File: config.mk
export PLATFORM = ihp-sg13g2
export DESIGN_NAME = multicycle_control
export DESIGN_NICKNAME = d
export VERILOG_FILES = /design/src/rtl/multicycle_control.sv
export SDC_FILE = /design/constraint.sdc
export NUM_CORES = 1
export LEC_CHECK = 0
export BUFFER_PORTS_ARGS = -buffer_cell sg13g2_buf_2
export CORE_ASPECT_RATIO = 0.7
export CORE_MARGIN = 20
export CORE_UTILIZATION = 55
export CTS_CLUSTER_DIAMETER = 30
export DETAILED_ROUTE_END_ITERATION = 8
export PLACE_DENSITY = 0.88
export SETUP_SLACK_MARGIN = 0.15
export SKIP_CTS_REPAIR_TIMING = 1
export SLEW_MARGIN = 40
export SYNTH_ARGS = -nofsm -noshare
export SYNTH_HDL_FRONTEND = slang
export SYNTH_SLANG_ARGS = --single-unit
File: constraint.sdc
create_clock -name clk -period 2 [get_ports clk]
set_input_delay 0.1 -clock clk [delete_from_list [all_inputs] [get_ports clk]]
set_output_delay 0.1 -clock clk [all_outputs]
set_load 0.005 [all_outputs]
File: src/rtl/multicycle_control.sv
// Multi-cycle control FSM for the 18-bit CPU: fetch, decode and sequence
// FETCH/DECODE/EXEC/MEM/WB, driving ALU selects, write strobes and memory.
module multicycle_control #(
    parameter int MEM_TIMEOUT = 15,
    parameter int CNT_W       = 16
) (
    input  logic             clk,
    input  logic             rst,
    input  logic [17:0]      mem_rdata,
    input  logic             mem_ready,
    input  logic             rs1_zero,
    output logic [17:0]      ir,
    output logic [1:0]       mux2_select,
    output logic             mux1_select,
    output logic             reg_write,
    output logic             reg_wsel,
    output logic             pc_write,
    output logic             pc_src,
    output logic             mem_req,
    output logic             mem_we,
    output logic             mem_addr_sel,
    output logic [2:0]       state,
    output logic             halted,
    output logic             illegal,
    output logic             bus_error,
    output logic [CNT_W-1:0] instr_count
);

    typedef enum logic [2:0] {
        FETCH  = 3'd0,
        DECODE = 3'd1,
        EXEC   = 3'd2,
        MEM    = 3'd3,
        WB     = 3'd4,
        HALT   = 3'd5
    } state_t;

    localparam int WAIT_W = $clog2(MEM_TIMEOUT + 1);
    localparam logic [WAIT_W-1:0] TMO = WAIT_W'(MEM_TIMEOUT);

    state_t            st;
    logic [WAIT_W-1:0] wait_cnt;
    logic [3:0]        opcode;
    logic              is_ld, is_st, is_jmp, is_bz, is_hlt, is_bad;
    logic [1:0]        alu_op;
    logic              alu_b;

    assign opcode = ir[17:14];
    assign is_ld  = (opcode == 4'h6);
    assign is_st  = (opcode == 4'h7);
    assign is_jmp = (opcode == 4'h8);
    assign is_bz  = (opcode == 4'h9);
    assign is_hlt = (opcode == 4'hf);
    assign is_bad = (opcode >= 4'ha) && (opcode <= 4'he);
    assign state  = st;
    assign halted = (st == HALT);

    always_comb begin
        alu_op = 2'b00;
        alu_b  = 1'b0;
        case (opcode)
            4'h1: alu_b = 1'b1;
            4'h2: alu_op = 2'b01;
            4'h3: begin
                alu_op = 2'b01;
                alu_b  = 1'b1;
            end
            4'h4: alu_op = 2'b10;
            4'h5: alu_op = 2'b11;
            4'h6, 4'h7: alu_b = 1'b1;
            default: ;
        endcase
    end

    always_comb begin
        mux2_select  = 2'b00;
        mux1_select  = 1'b0;
        reg_write    = 1'b0;
        reg_wsel     = 1'b0;
        pc_write     = 1'b0;
        pc_src       = 1'b0;
        mem_req      = 1'b0;
        mem_we       = 1'b0;
        mem_addr_sel = 1'b0;
        case (st)
            FETCH: begin
                mem_req  = 1'b1;
                pc_write = mem_ready;
            end
            EXEC: begin
                mux2_select = alu_op;
                mux1_select = alu_b;
                pc_write    = is_jmp | (is_bz & rs1_zero);
                pc_src      = is_jmp | is_bz;
            end
            MEM: begin
                mux2_select  = alu_op;
                mux1_select  = alu_b;
                mem_req      = 1'b1;
                mem_addr_sel = 1'b1;
                mem_we       = is_st;
            end
            WB: begin
                mux2_select = alu_op;
                mux1_select = alu_b;
                reg_write   = 1'b1;
                reg_wsel    = is_ld;
            end
            default: ;
        endcase
    end

    // Both request states share the ready/timeout race: ready wins on the timeout cycle
    always_ff @(posedge clk) begin
        if (rst) begin
            st          <= FETCH;
            ir          <= '0;
            instr_count <= '0;
            wait_cnt    <= '0;
            illegal     <= 1'b0;
            bus_error   <= 1'b0;
        end else begin
            case (st)
                FETCH: begin
                    if (mem_ready) begin
                        ir       <= mem_rdata;
                        wait_cnt <= '0;
                        st       <= DECODE;
                    end else if (wait_cnt == TMO) begin
                        bus_error <= 1'b1;
                        st        <= HALT;
                    end else begin
                        wait_cnt <= wait_cnt + 1'b1;
                    end
                end
                DECODE: begin
                    if (is_hlt) begin
                        instr_count <= instr_count + 1'b1;
                        st          <= HALT;
                    end else if (is_bad) begin
                        illegal <= 1'b1;
                        st      <= HALT;
                    end else begin
                        st <= EXEC;
                    end
                end
                EXEC: begin
                    wait_cnt <= '0;
                    if (is_ld || is_st) begin
                        st <= MEM;
                    end else if (is_jmp || is_bz) begin
                        instr_count <= instr_count + 1'b1;
                        st          <= FETCH;
                    end else begin
                        st <= WB;
                    end
                end
                MEM: begin
                    if (mem_ready) begin
                        wait_cnt <= '0;
                        if (is_ld) begin
                            st <= WB;
                        end else begin
                            instr_count <= instr_count + 1'b1;
                            st          <= FETCH;
                        end
                    end else if (wait_cnt == TMO) begin
                        bus_error <= 1'b1;
                        st        <= HALT;
                    end else begin
                        wait_cnt <= wait_cnt + 1'b1;
                    end
                end
                WB: begin
                    instr_count <= instr_count + 1'b1;
                    wait_cnt    <= '0;
                    st          <= FETCH;
                end
                default: st <= HALT;
            endcase
        end
    end

endmodule

# [After elaboration in Yosys (flattened, before gate mapping)]
# Index checks and enable logic that the tools add are counted.
[op_classes] add_sub_neg=2 order_cmp=2 n_eq_ne=22 mux=29 bitwise_logic=5 n_reduce_logical=16
[op_table] operator="16-bit two-way mux" count=5
[op_table] operator="16-bit one-hot mux with 4 select lines" count=1
[op_table] operator="3-bit two-way mux" count=8
[op_table] operator="16-bit by 1-bit adder with 16-bit output, second input constant" count=1
[op_table] operator="4-bit by 3-bit == test with 1-bit output, second input constant" count=4
[op_table] operator="4-bit == test, second input constant" count=4
[op_table] operator="3-bit one-hot mux with 5 select lines" count=1
[op_table] operator="2-bit != test, second input constant" count=5
[op_table] operator="4-bit by 2-bit == test with 1-bit output, second input constant" count=2
[op_table] operator="1-bit two-way mux" count=8
[op_table] operator="4-bit two-way mux" count=2
[op_table] operator="4-bit one-hot mux with 2 select lines" count=1
[op_table] operator="3-bit by 2-bit == test with 1-bit output, second input constant" count=2
[op_table] operator="3-bit == test, second input constant" count=2
[op_table] operator="2-bit one-hot mux with 3 select lines" count=1
[op_table] operator="3-bit AND reduction" count=2
[op_table] operator="6-bit AND reduction" count=1
[op_table] operator="2-bit OR reduction" count=3
[op_table] operator="4-bit by 1-bit adder with 4-bit output, second input constant" count=1
[op_table] operator="4-bit by 1-bit == test with 1-bit output, second input constant" count=1
[op_table] operator="4-bit >= comparator, second input constant" count=1
[op_table] operator="4-bit less-or-equal comparator, second input constant" count=1
[op_table] operator="2-bit AND reduction" count=2
[op_table] operator="4-bit nonzero test" count=1
[op_table] operator="other kinds (13)" count=16
[totals] register_bits=43 out_inout_bits=50 elab_cells=82

# [Longest topological paths before layout]
# Gate-level depths: netlist (run 1).
[logic_depth] depth_word=5 mapped_depth=8 depth_no_buf=5

# [Least setup slack after synthesis (run 1)]
# Ideal clock, no wire load.
[synth_timing] path_type="reg-to-reg" from="register ir[15]" to="register instr_count[15]" setup_ns=0.122 t_arrival_ns=1.066 t_required_ns=1.878 path_slack_ns=0.813 path_stages_with_launch=8 n_path_buf=2 synth_period_minus_slack_ns=1.187 cell_sequence="dfrbpq_1 -> and4_1 -> a21oi_1 -> or3_1 -> buf_4 -> buf_8 -> nor3_2 -> mux2_1"
[synth_via] elab_chain_len=4
[synth_lines] element="start: declaration" line_no="12" rtl="output logic [17:0] ir,"
[synth_lines] element="start signal: assignment" line_no="126" rtl="ir <= mem_rdata;"
[synth_lines] element="4-bit == test, or another cell as far along" line_no="51" rtl="assign is_jmp = (opcode == 4'h8);"
[synth_lines] element="1-bit logical OR, on equally long branches" line_no="151, 149"
[synth_lines] element="2-bit != test (no line)"
[synth_lines] element="6-bit AND reduction (no line) (*)"
[synth_lines] element="end signal: assignment" line_no="152" rtl="instr_count <= instr_count + 1'b1;"
[synth_lines] element="end signal: assignment" line_no="164" rtl="instr_count <= instr_count + 1'b1;"
[synth_lines] element="end signal: assignment" line_no="175" rtl="instr_count <= instr_count + 1'b1;"
[synth_lines] element="end: declaration" line_no="26" rtl="output logic [CNT_W-1:0] instr_count"
# Every way passes the cells marked *; elsewhere a longest branch is shown, timed or not.
# A chain may end at the register's enable or synchronous reset.

# [Worst setup path in the final report (run 1)]
[layout_timing] from="register ir[15]" to="register instr_count[4]"
# The elaborated chain is that of the path after synthesis.

==> results.yml, run 1 <==
routing:
  ant_nets: 0
  wl_metal4_um: 405
  via_count: 2354
  metal3_length_mm: 3.87
  drt-metal2-wl_mm: 4.88
  top_layer_used: "Metal4"
  wl_per_cell_um: 21.8
  drc_errors: 0
  first_iter_violations: 188
  firstDrtPassIters: 4
  routed_via_density: 5.60
  totalWireLength_mm: 9.16
synthesis:
  synth_top_cell_area_share_pct: 47.8
  synth_cell_types: 31
  ys.flop_type: "dfrbpq_1"
  synth_warnings: 1
  syn_inst: 285
  synth_most_common_cell: "nand2_1"
  ys_seq_area_share_pct: 47.8
  synth_area_leader_cell: "dfrbpq_1"
  syn_area_um2: 4410
  synth_common_cells: "nand2_1, dfrbpq_1, a21oi_1"
  syn_area_per_cell_um2: 15.5
  synth.area.top_cells: "dfrbpq_1, nand2_1, a21oi_1"
  ys_seq_elements: 43
timing:
  final_max_slew_viol_count: 0
  timing.fmax_ghz: 0.643
  fin_setup_tns_ns: 0
  drv_fanout: 0
  min_period_ns: 1.56
  fin_crit_sh_pct: 77.8
  tightest_slew_ns: 0.333
  rsz0062_at_grt: "no"
  slew_headroom_pct: 86.7
  setup_viol: 0
  finClkSkew_ns: 0.00448
  fin_ws_ns: 0.444
  whs_ns: 0.0486
  hold_violations: 0
die:
  ios: 72
  die_area_um2: 16900
  core_area_um2: 7650
  die_h_um: 115
  tapCellCount: 0
  dieWidth_um: 147
  initial_core_util_pct: 57.6
  core.rowCount: 19
run_status:
  status: "complete, no violations"
grt:
  grt_pass1_vias: 2386
  grt_start_max_net_pins: 9
  grt_pass1_wl_mm: 14.8
  grt_use_total_pct: 7.73
  grt_overflow: 0
  grt_antenna_before_repair: 0
setup_path:
  r2r-end: "instr_count[4]$_SDFFE_PP0P_"
  crit_type: "reg -> reg"
  r2r_slack_ns: 0.44
  r2r-start: "ir[15]$_SDFFE_PP0P_"
  critical_path.max_fanout: 8
  cp-end-kind: "flop"
  worstRegToRegCells: 8
  worstPathArrival_ns: 1.67
  required_ns: 2.11
  cp-start-kind: "flop"
final_layout:
  antenna_cells: 0
  fin_cells: 420
  multiInputGateArea_um2: 2050
  fin_nets: 439
  seq_area_um2: 2110
  drive_above_1_share_pct: 21.4
  fill_cells: 378
  fin_area_um2: 5520
  syn2layout_area_growth_pct: 25.3
power_and_ir_drop:
  powerDensity_nw_per_um2: 420
  worst_ir_drop_vdd_mv: 4.24
  p_leak_uw: 0.158
clock_tree:
  cts_root_buf: "buf_4"
  cts-htree-levels: 3
  cts_buffers: 9
  clock_latency_ns: 0.22
  cts.sinks: 43
  clockBufferDepth: 2
  cts_tree: "built"
  clk_pin_slew_ns: 0.05
min_path:
  whs_path_depth: 2
  hp-class: "in -> reg"
  hold_start: "rst"
  holdPathEnd: "instr_count[0]$_SDFFE_PP0P_"
placed_design:
  dp.cells: 406
  place_ws_ns: 0.463
  placed_cell_area_um2: 5360
  gp_congestion: 0.562
  io_buffers: 71
  dp_hpwl_mm: 7.54
run:
  max_cap_violations: 0
-- registers in the layout (all words and copies together) (netlist names) --
register / flops
bus_error: 1
state: 3
instr_count: 16
illegal: 1
ir: 18
wait_cnt: 4
-- per-stage QoR --
step | utilization, % | power (uW)
3_5_place_dp | 70.1 | 1970
4_1_cts | 72.1 | 2330
5_1_grt | 72.1 | 2440
3_3_place_gp | 70.1 | 1950
6_report | 72.1 | 2320
2_1_floorplan | - | 1770
-- final cells by class --
cell class | count | area share, %
Clock buffer | 9 | 2.37
Clock inverter | 5 | 0.493
Inverter | 11 | 1.08
Multi-Input combinational cell | 212 | 37.1
Sequential cell | 43 | 38.2
Tie cell | 43 | 5.65
Timing Repair Buffer | 97 | 15.1
-- metal layers --
layer	vias up	global-route usage (%)
Metal5	-	0
Metal4	0	0
Metal3	71	11.3
Metal2	1039	21.1
Metal1	1244	-
-- placed cells by master, fill, tap and decap left out, drive strengths merged, types with 8 or more instances in the layout --
cell    instances
buf           106
nand2          53
dfrbpq         43
tiehi          43
a21oi          41
nor2           21
o21ai          18
inv            16
nor3           14
nor2b           9
or3             9
mux2            8
-- report_power, final --
group / switching (uW) / internal (uW)
clock network: 185 / 173
registers: 57.5 / 1300
logic: 367 / 237
-- kinds of logic after synthesis --
kind of cell,synth area share [%]
multiplexers,3.29
AND/OR/NAND/NOR,29.2
AO/OA/AOI/OAI,14.0
other,0.165
flip-flops,47.8
buffers and inverters,5.52
-- critical path: stages, from the launching register on --
cell and delay [ns]:
dfrbpq_1 0.18, buf_1 0.12, nor2_1 0.16, a221oi_1 0.11, or3_1 0.22, buf_2 0.14
buf_1 0.15, nor4_2 0.18, mux2_1 0.19
-- worst max-delay path by stage --
stage / from / to / cells past startpoint
floorplan: ir[15]$_SDFFE_PP0P_ / instr_count[15]$_SDFFE_PP0P_ / 7
global placement: ir[15]$_SDFFE_PP0P_ / instr_count[4]$_SDFFE_PP0P_ / 8
global route: ir[15]$_SDFFE_PP0P_ / instr_count[4]$_SDFFE_PP0P_ / 8
detailed placement: ir[15]$_SDFFE_PP0P_ / instr_count[4]$_SDFFE_PP0P_ / 8
finish: ir[15]$_SDFFE_PP0P_ / instr_count[4]$_SDFFE_PP0P_ / 8
CTS: ir[15]$_SDFFE_PP0P_ / instr_count[4]$_SDFFE_PP0P_ / 8
Note: power is estimated with default switching activity, not from simulation.
==> run 2: changes to the inputs <==
CORE_UTILIZATION = 48   (was 55)
PLACE_DENSITY = 0.81   (was 0.88)
clock period = 1.3 ns   (was 2 ns; I/O delays follow)
==> results.yml, run 2 (synthesis results as in run 1) <==
power_and_ir_drop:
  p_leak_uw: 0.189
  worst_ir_drop_vdd_mv: 5.85
  powerDensity_nw_per_um2: 649
  total_power_uw: 4040
run_status:
  status: "complete, no violations"
clock_tree:
  cts.sinks: 43
  cts_buffers: 9
  cts_tree: "built"
  clockBufferDepth: 2
  cts-htree-levels: 3
  cts_root_buf: "buf_4"
  clock_latency_ns: 0.23
  clk_pin_slew_ns: 0.05
grt:
  grt_start_max_net_pins: 9
  grt_use_total_pct: 7.26
  grt_pass1_wl_mm: 15.3
  grt_pass1_vias: 2479
  grt_overflow: 0
  grt_antenna_before_repair: 0
die:
  die_h_um: 120
  core.rowCount: 20
  dieWidth_um: 155
  tapCellCount: 0
  die_area_um2: 18600
  core_area_um2: 8640
  ios: 72
  initial_core_util_pct: 51.0
timing:
  min_period_ns: 1.22
  drv_fanout: 0
  timing.fmax_ghz: 0.821
  tightest_slew_ns: 0.178
  finClkSkew_ns: 0.00613
  slew_headroom_pct: 92.9
  hold_violations: 0
  setup_viol: 0
  rsz0062_at_grt: "yes"
  fin_setup_tns_ns: 0
  final_max_slew_viol_count: 0
  fin_crit_sh_pct: 93.7
  whs_ns: 0.00679
routing:
  via_count: 2642
  totalWireLength_mm: 11.0
  first_iter_violations: 206
  routed_via_density: 5.55
  wl_per_cell_um: 23.1
  ant_nets: 0
  drc_errors: 0
  firstDrtPassIters: 4
placed_design:
  io_buffers: 71
  dp_hpwl_mm: 7.96
  gp_congestion: 0.544
final_layout:
  post-route-util_pct: 72.1
  top_regs: "ir x18, instr_count x16, wait_cnt x4"
  regMostFlops: "ir"
  syn2layout_area_growth_pct: 41.4
  drive_above_1_share_pct: 29.0
  antenna_cells: 0
  fin_nets: 493
  final_common_cell: "buf_2"
  final_cell_mix: "buf_2, buf_1, nand2_1"
  largest_reg_flops: 18
  fill_cells: 401
run:
  max_cap_violations: 0
setup_path:
  cp-end-kind: "flop"
  worstPathArrival_ns: 1.33
  critical_path.max_fanout: 6
  required_ns: 1.41
  cp-start-kind: "flop"
  crit_type: "reg -> reg"
min_path:
  hp-class: "in -> reg"
[run 2: layer usage]
layer,up-vias,wire length [um],GRT usage (%)
Metal2,1197,6100,18.8
Metal1,1355,-,-
Metal3,90,4520,11.3
Metal4,0,389,0
Metal5,-,0,0
[run 2: metrics by stage]
| stage | cell area (um^2) | worst slack (ns) | std cells |
|---|---|---|---|
| final | 6230 | 0.0816 | 476 |
| after global routing | 6230 | 0.0273 | 476 |
| after CTS | 5730 | -0.0349 | 444 |
| after detailed placement | 5550 | 0.00229 | 428 |
| after global placement | 5550 | 0.0623 | 428 |
| after floorplan | 4720 | 0.154 | 327 |
[run 2: critical path, cell delays in order, from the launching register on]
cell and delay, ns:
dfrbpq_2 0.20, and4_1 0.18, a21oi_2 0.07, or3_2 0.22, buf_8 0.11, buf_1 0.08
or3_1 0.16, a21oi_1 0.07
[run 2: power breakdown]
group          internal [uW]  switching, uW  total, uW
logic                    641            706       1350
clock network            283            314        597
registers               2010           88.9       2100
[run 2: final cells by class]
class                      instances  area, um^2  area share (%)
multi-input combinational        212        2150            34.4
sequential                        43        2120            34.1
timing repair buffer             151        1420            22.7
tie                               43         312            5.01
clock buffer                      11         145            2.33
inverter                          11        59.9           0.961
clock inverter                     5        27.2           0.437
[run 2: worst paths after layout]
path	to	slack (ns)	cells past startpoint	start
setup / recovery	instr_count[5]$_SDFFE_PP0P_	0.08	7	ir[15]$_SDFFE_PP0P_
hold / removal	ir[5]$_SDFFE_PP0P_	0.007	3	mem_rdata[5]
setup reg to reg	instr_count[5]$_SDFFE_PP0P_	0.08	7	ir[15]$_SDFFE_PP0P_
hold reg to reg	bus_error$_SDFFE_PP0P_	0.28	2	bus_error$_SDFFE_PP0P_
==> run 3: changes to the inputs <==
PLACE_DENSITY = not set   (was 0.81)
PLACE_DENSITY_LB_ADDON = 0.2   (was not set)
==> results.yml, run 3 (synthesis results as in run 1) <==
run_status:
  status: "complete, no violations"
placed_design:
  io_buffers: 71
  dp_hpwl_mm: 7.90
  gp_congestion: 0.545
  placed_cell_area_um2: 5550
run:
  max_cap_violations: 0
power_and_ir_drop:
  total_power_uw: 3940
  p_leak_uw: 0.192
  powerDensity_nw_per_um2: 636
  worst_ir_drop_vdd_mv: 9.15
clock_tree:
  cts_root_buf: "buf_4"
  cts_buffers: 9
  clk_pin_slew_ns: 0.05
  cts.sinks: 43
  cts_tree: "built"
  clockBufferDepth: 2
  cts-htree-levels: 3
  clock_latency_ns: 0.23
final_layout:
  fin_nets: 485
  top_regs: "ir x18, instr_count x16, wait_cnt x4"
  antenna_cells: 0
  final_cell_mix: "buf_2, nand2_1, tiehi"
  regMostFlops: "ir"
  syn2layout_area_growth_pct: 40.4
  drive_above_1_share_pct: 28.5
  final_common_cell: "buf_2"
  fin_area_um2: 6190
  largest_reg_flops: 18
timing:
  drv_fanout: 0
  timing.fmax_ghz: 0.835
  rsz0062_at_grt: "yes"
  hold_violations: 0
  tightest_slew_ns: 0.199
  min_period_ns: 1.20
  finClkSkew_ns: 0.00539
  final_max_slew_viol_count: 0
  setup_viol: 0
  slew_headroom_pct: 92.1
  fin_crit_sh_pct: 92.1
routing:
  totalWireLength_mm: 10.4
  ant_nets: 0
  first_iter_violations: 191
  routed_via_density: 5.46
  drc_errors: 0
  via_count: 2545
  wl_per_cell_um: 22.2
  firstDrtPassIters: 4
grt:
  grt_overflow: 0
  grt_pass1_wl_mm: 15.4
  grt_pass1_vias: 2440
  grt_antenna_before_repair: 0
  grt_start_max_net_pins: 9
  grt_use_total_pct: 7.33
die:
  dieWidth_um: 155
  core_area_um2: 8640
  initial_core_util_pct: 51.0
  tapCellCount: 0
  die_h_um: 120
  ios: 72
  core.rowCount: 20
  die_area_um2: 18600
setup_path:
  required_ns: 1.41
  worstPathArrival_ns: 1.31
  cp-end-kind: "flop"
  cp-start-kind: "flop"
  critical_path.max_fanout: 5
  crit_type: "reg -> reg"
min_path:
  hp-class: "in -> reg"
-- run 3: cell count changes in the layout (fill, tap and decap cells not counted), sizes merged --
cell         change
buf             -13
dlygate4sd3      +3
-- run 3: layout make-up --
cell class / instances / area (um^2)
clock inverter: 5 / 27.2
sequential: 43 / 2120
inverter: 11 / 59.9
timing repair buffer: 143 / 1420
clock buffer: 9 / 131
tie: 43 / 312
fill: 403 / 2450
multi-input combinational: 212 / 2120
-- run 3: worst max-delay path, cell delays in order (launching register included) --
cell	delay (ns)
dfrbpq_2	0.22
buf_8	0.08
nand3b_1	0.09
or4_1	0.26
buf_8	0.11
nand2_2	0.06
buf_8	0.09
nor3_2	0.03
mux2_1	0.14
-- run 3: worst paths after layout --
kind | cells after the start | slack, ns | endpoint | from
worst max-delay path | 8 | 0.10 | instr_count[3]$_SDFFE_PP0P_ | state[0]$_SDFF_PP0_
worst min register to register | 2 | 0.31 | ir[2]$_SDFFE_PP0P_ | ir[2]$_SDFFE_PP0P_
worst min-delay path | 3 | 0.01 | ir[15]$_SDFFE_PP0P_ | mem_rdata[15]
worst max register to register | 8 | 0.10 | instr_count[3]$_SDFFE_PP0P_ | state[0]$_SDFF_PP0_
-- run 3: stage by stage --
step / hold slack [ns] / TNS [ns] / util, % / cells / setup slack (ns)
floorplan: 0.171 / 0 / - / 327 / 0.154
global placement: 0.236 / 0 / 64.3 / 426 / 0.0841
detailed placement: 0.239 / 0 / 64.3 / 426 / 0.0420
CTS: -0.0120 / -0.0231 / 66.1 / 440 / -0.0231
global route: 0.00301 / 0 / 71.6 / 466 / 0.0345
finish: 0.0134 / 0 / 71.6 / 466 / 0.102
-- run 3: per-layer routing --
layer	GRT usage, %	wire (um)
Metal5	0	0
Metal4	0	354
Metal3	10.8	4210
Metal2	19.8	5790
-- run 3: power by group --
part           switching, uW  total [uW]  internal [uW]
Combinational            662        1270            612
Clock                    308         575            266
Sequential              76.9        2090           2010
Total                   1050        3940           2890
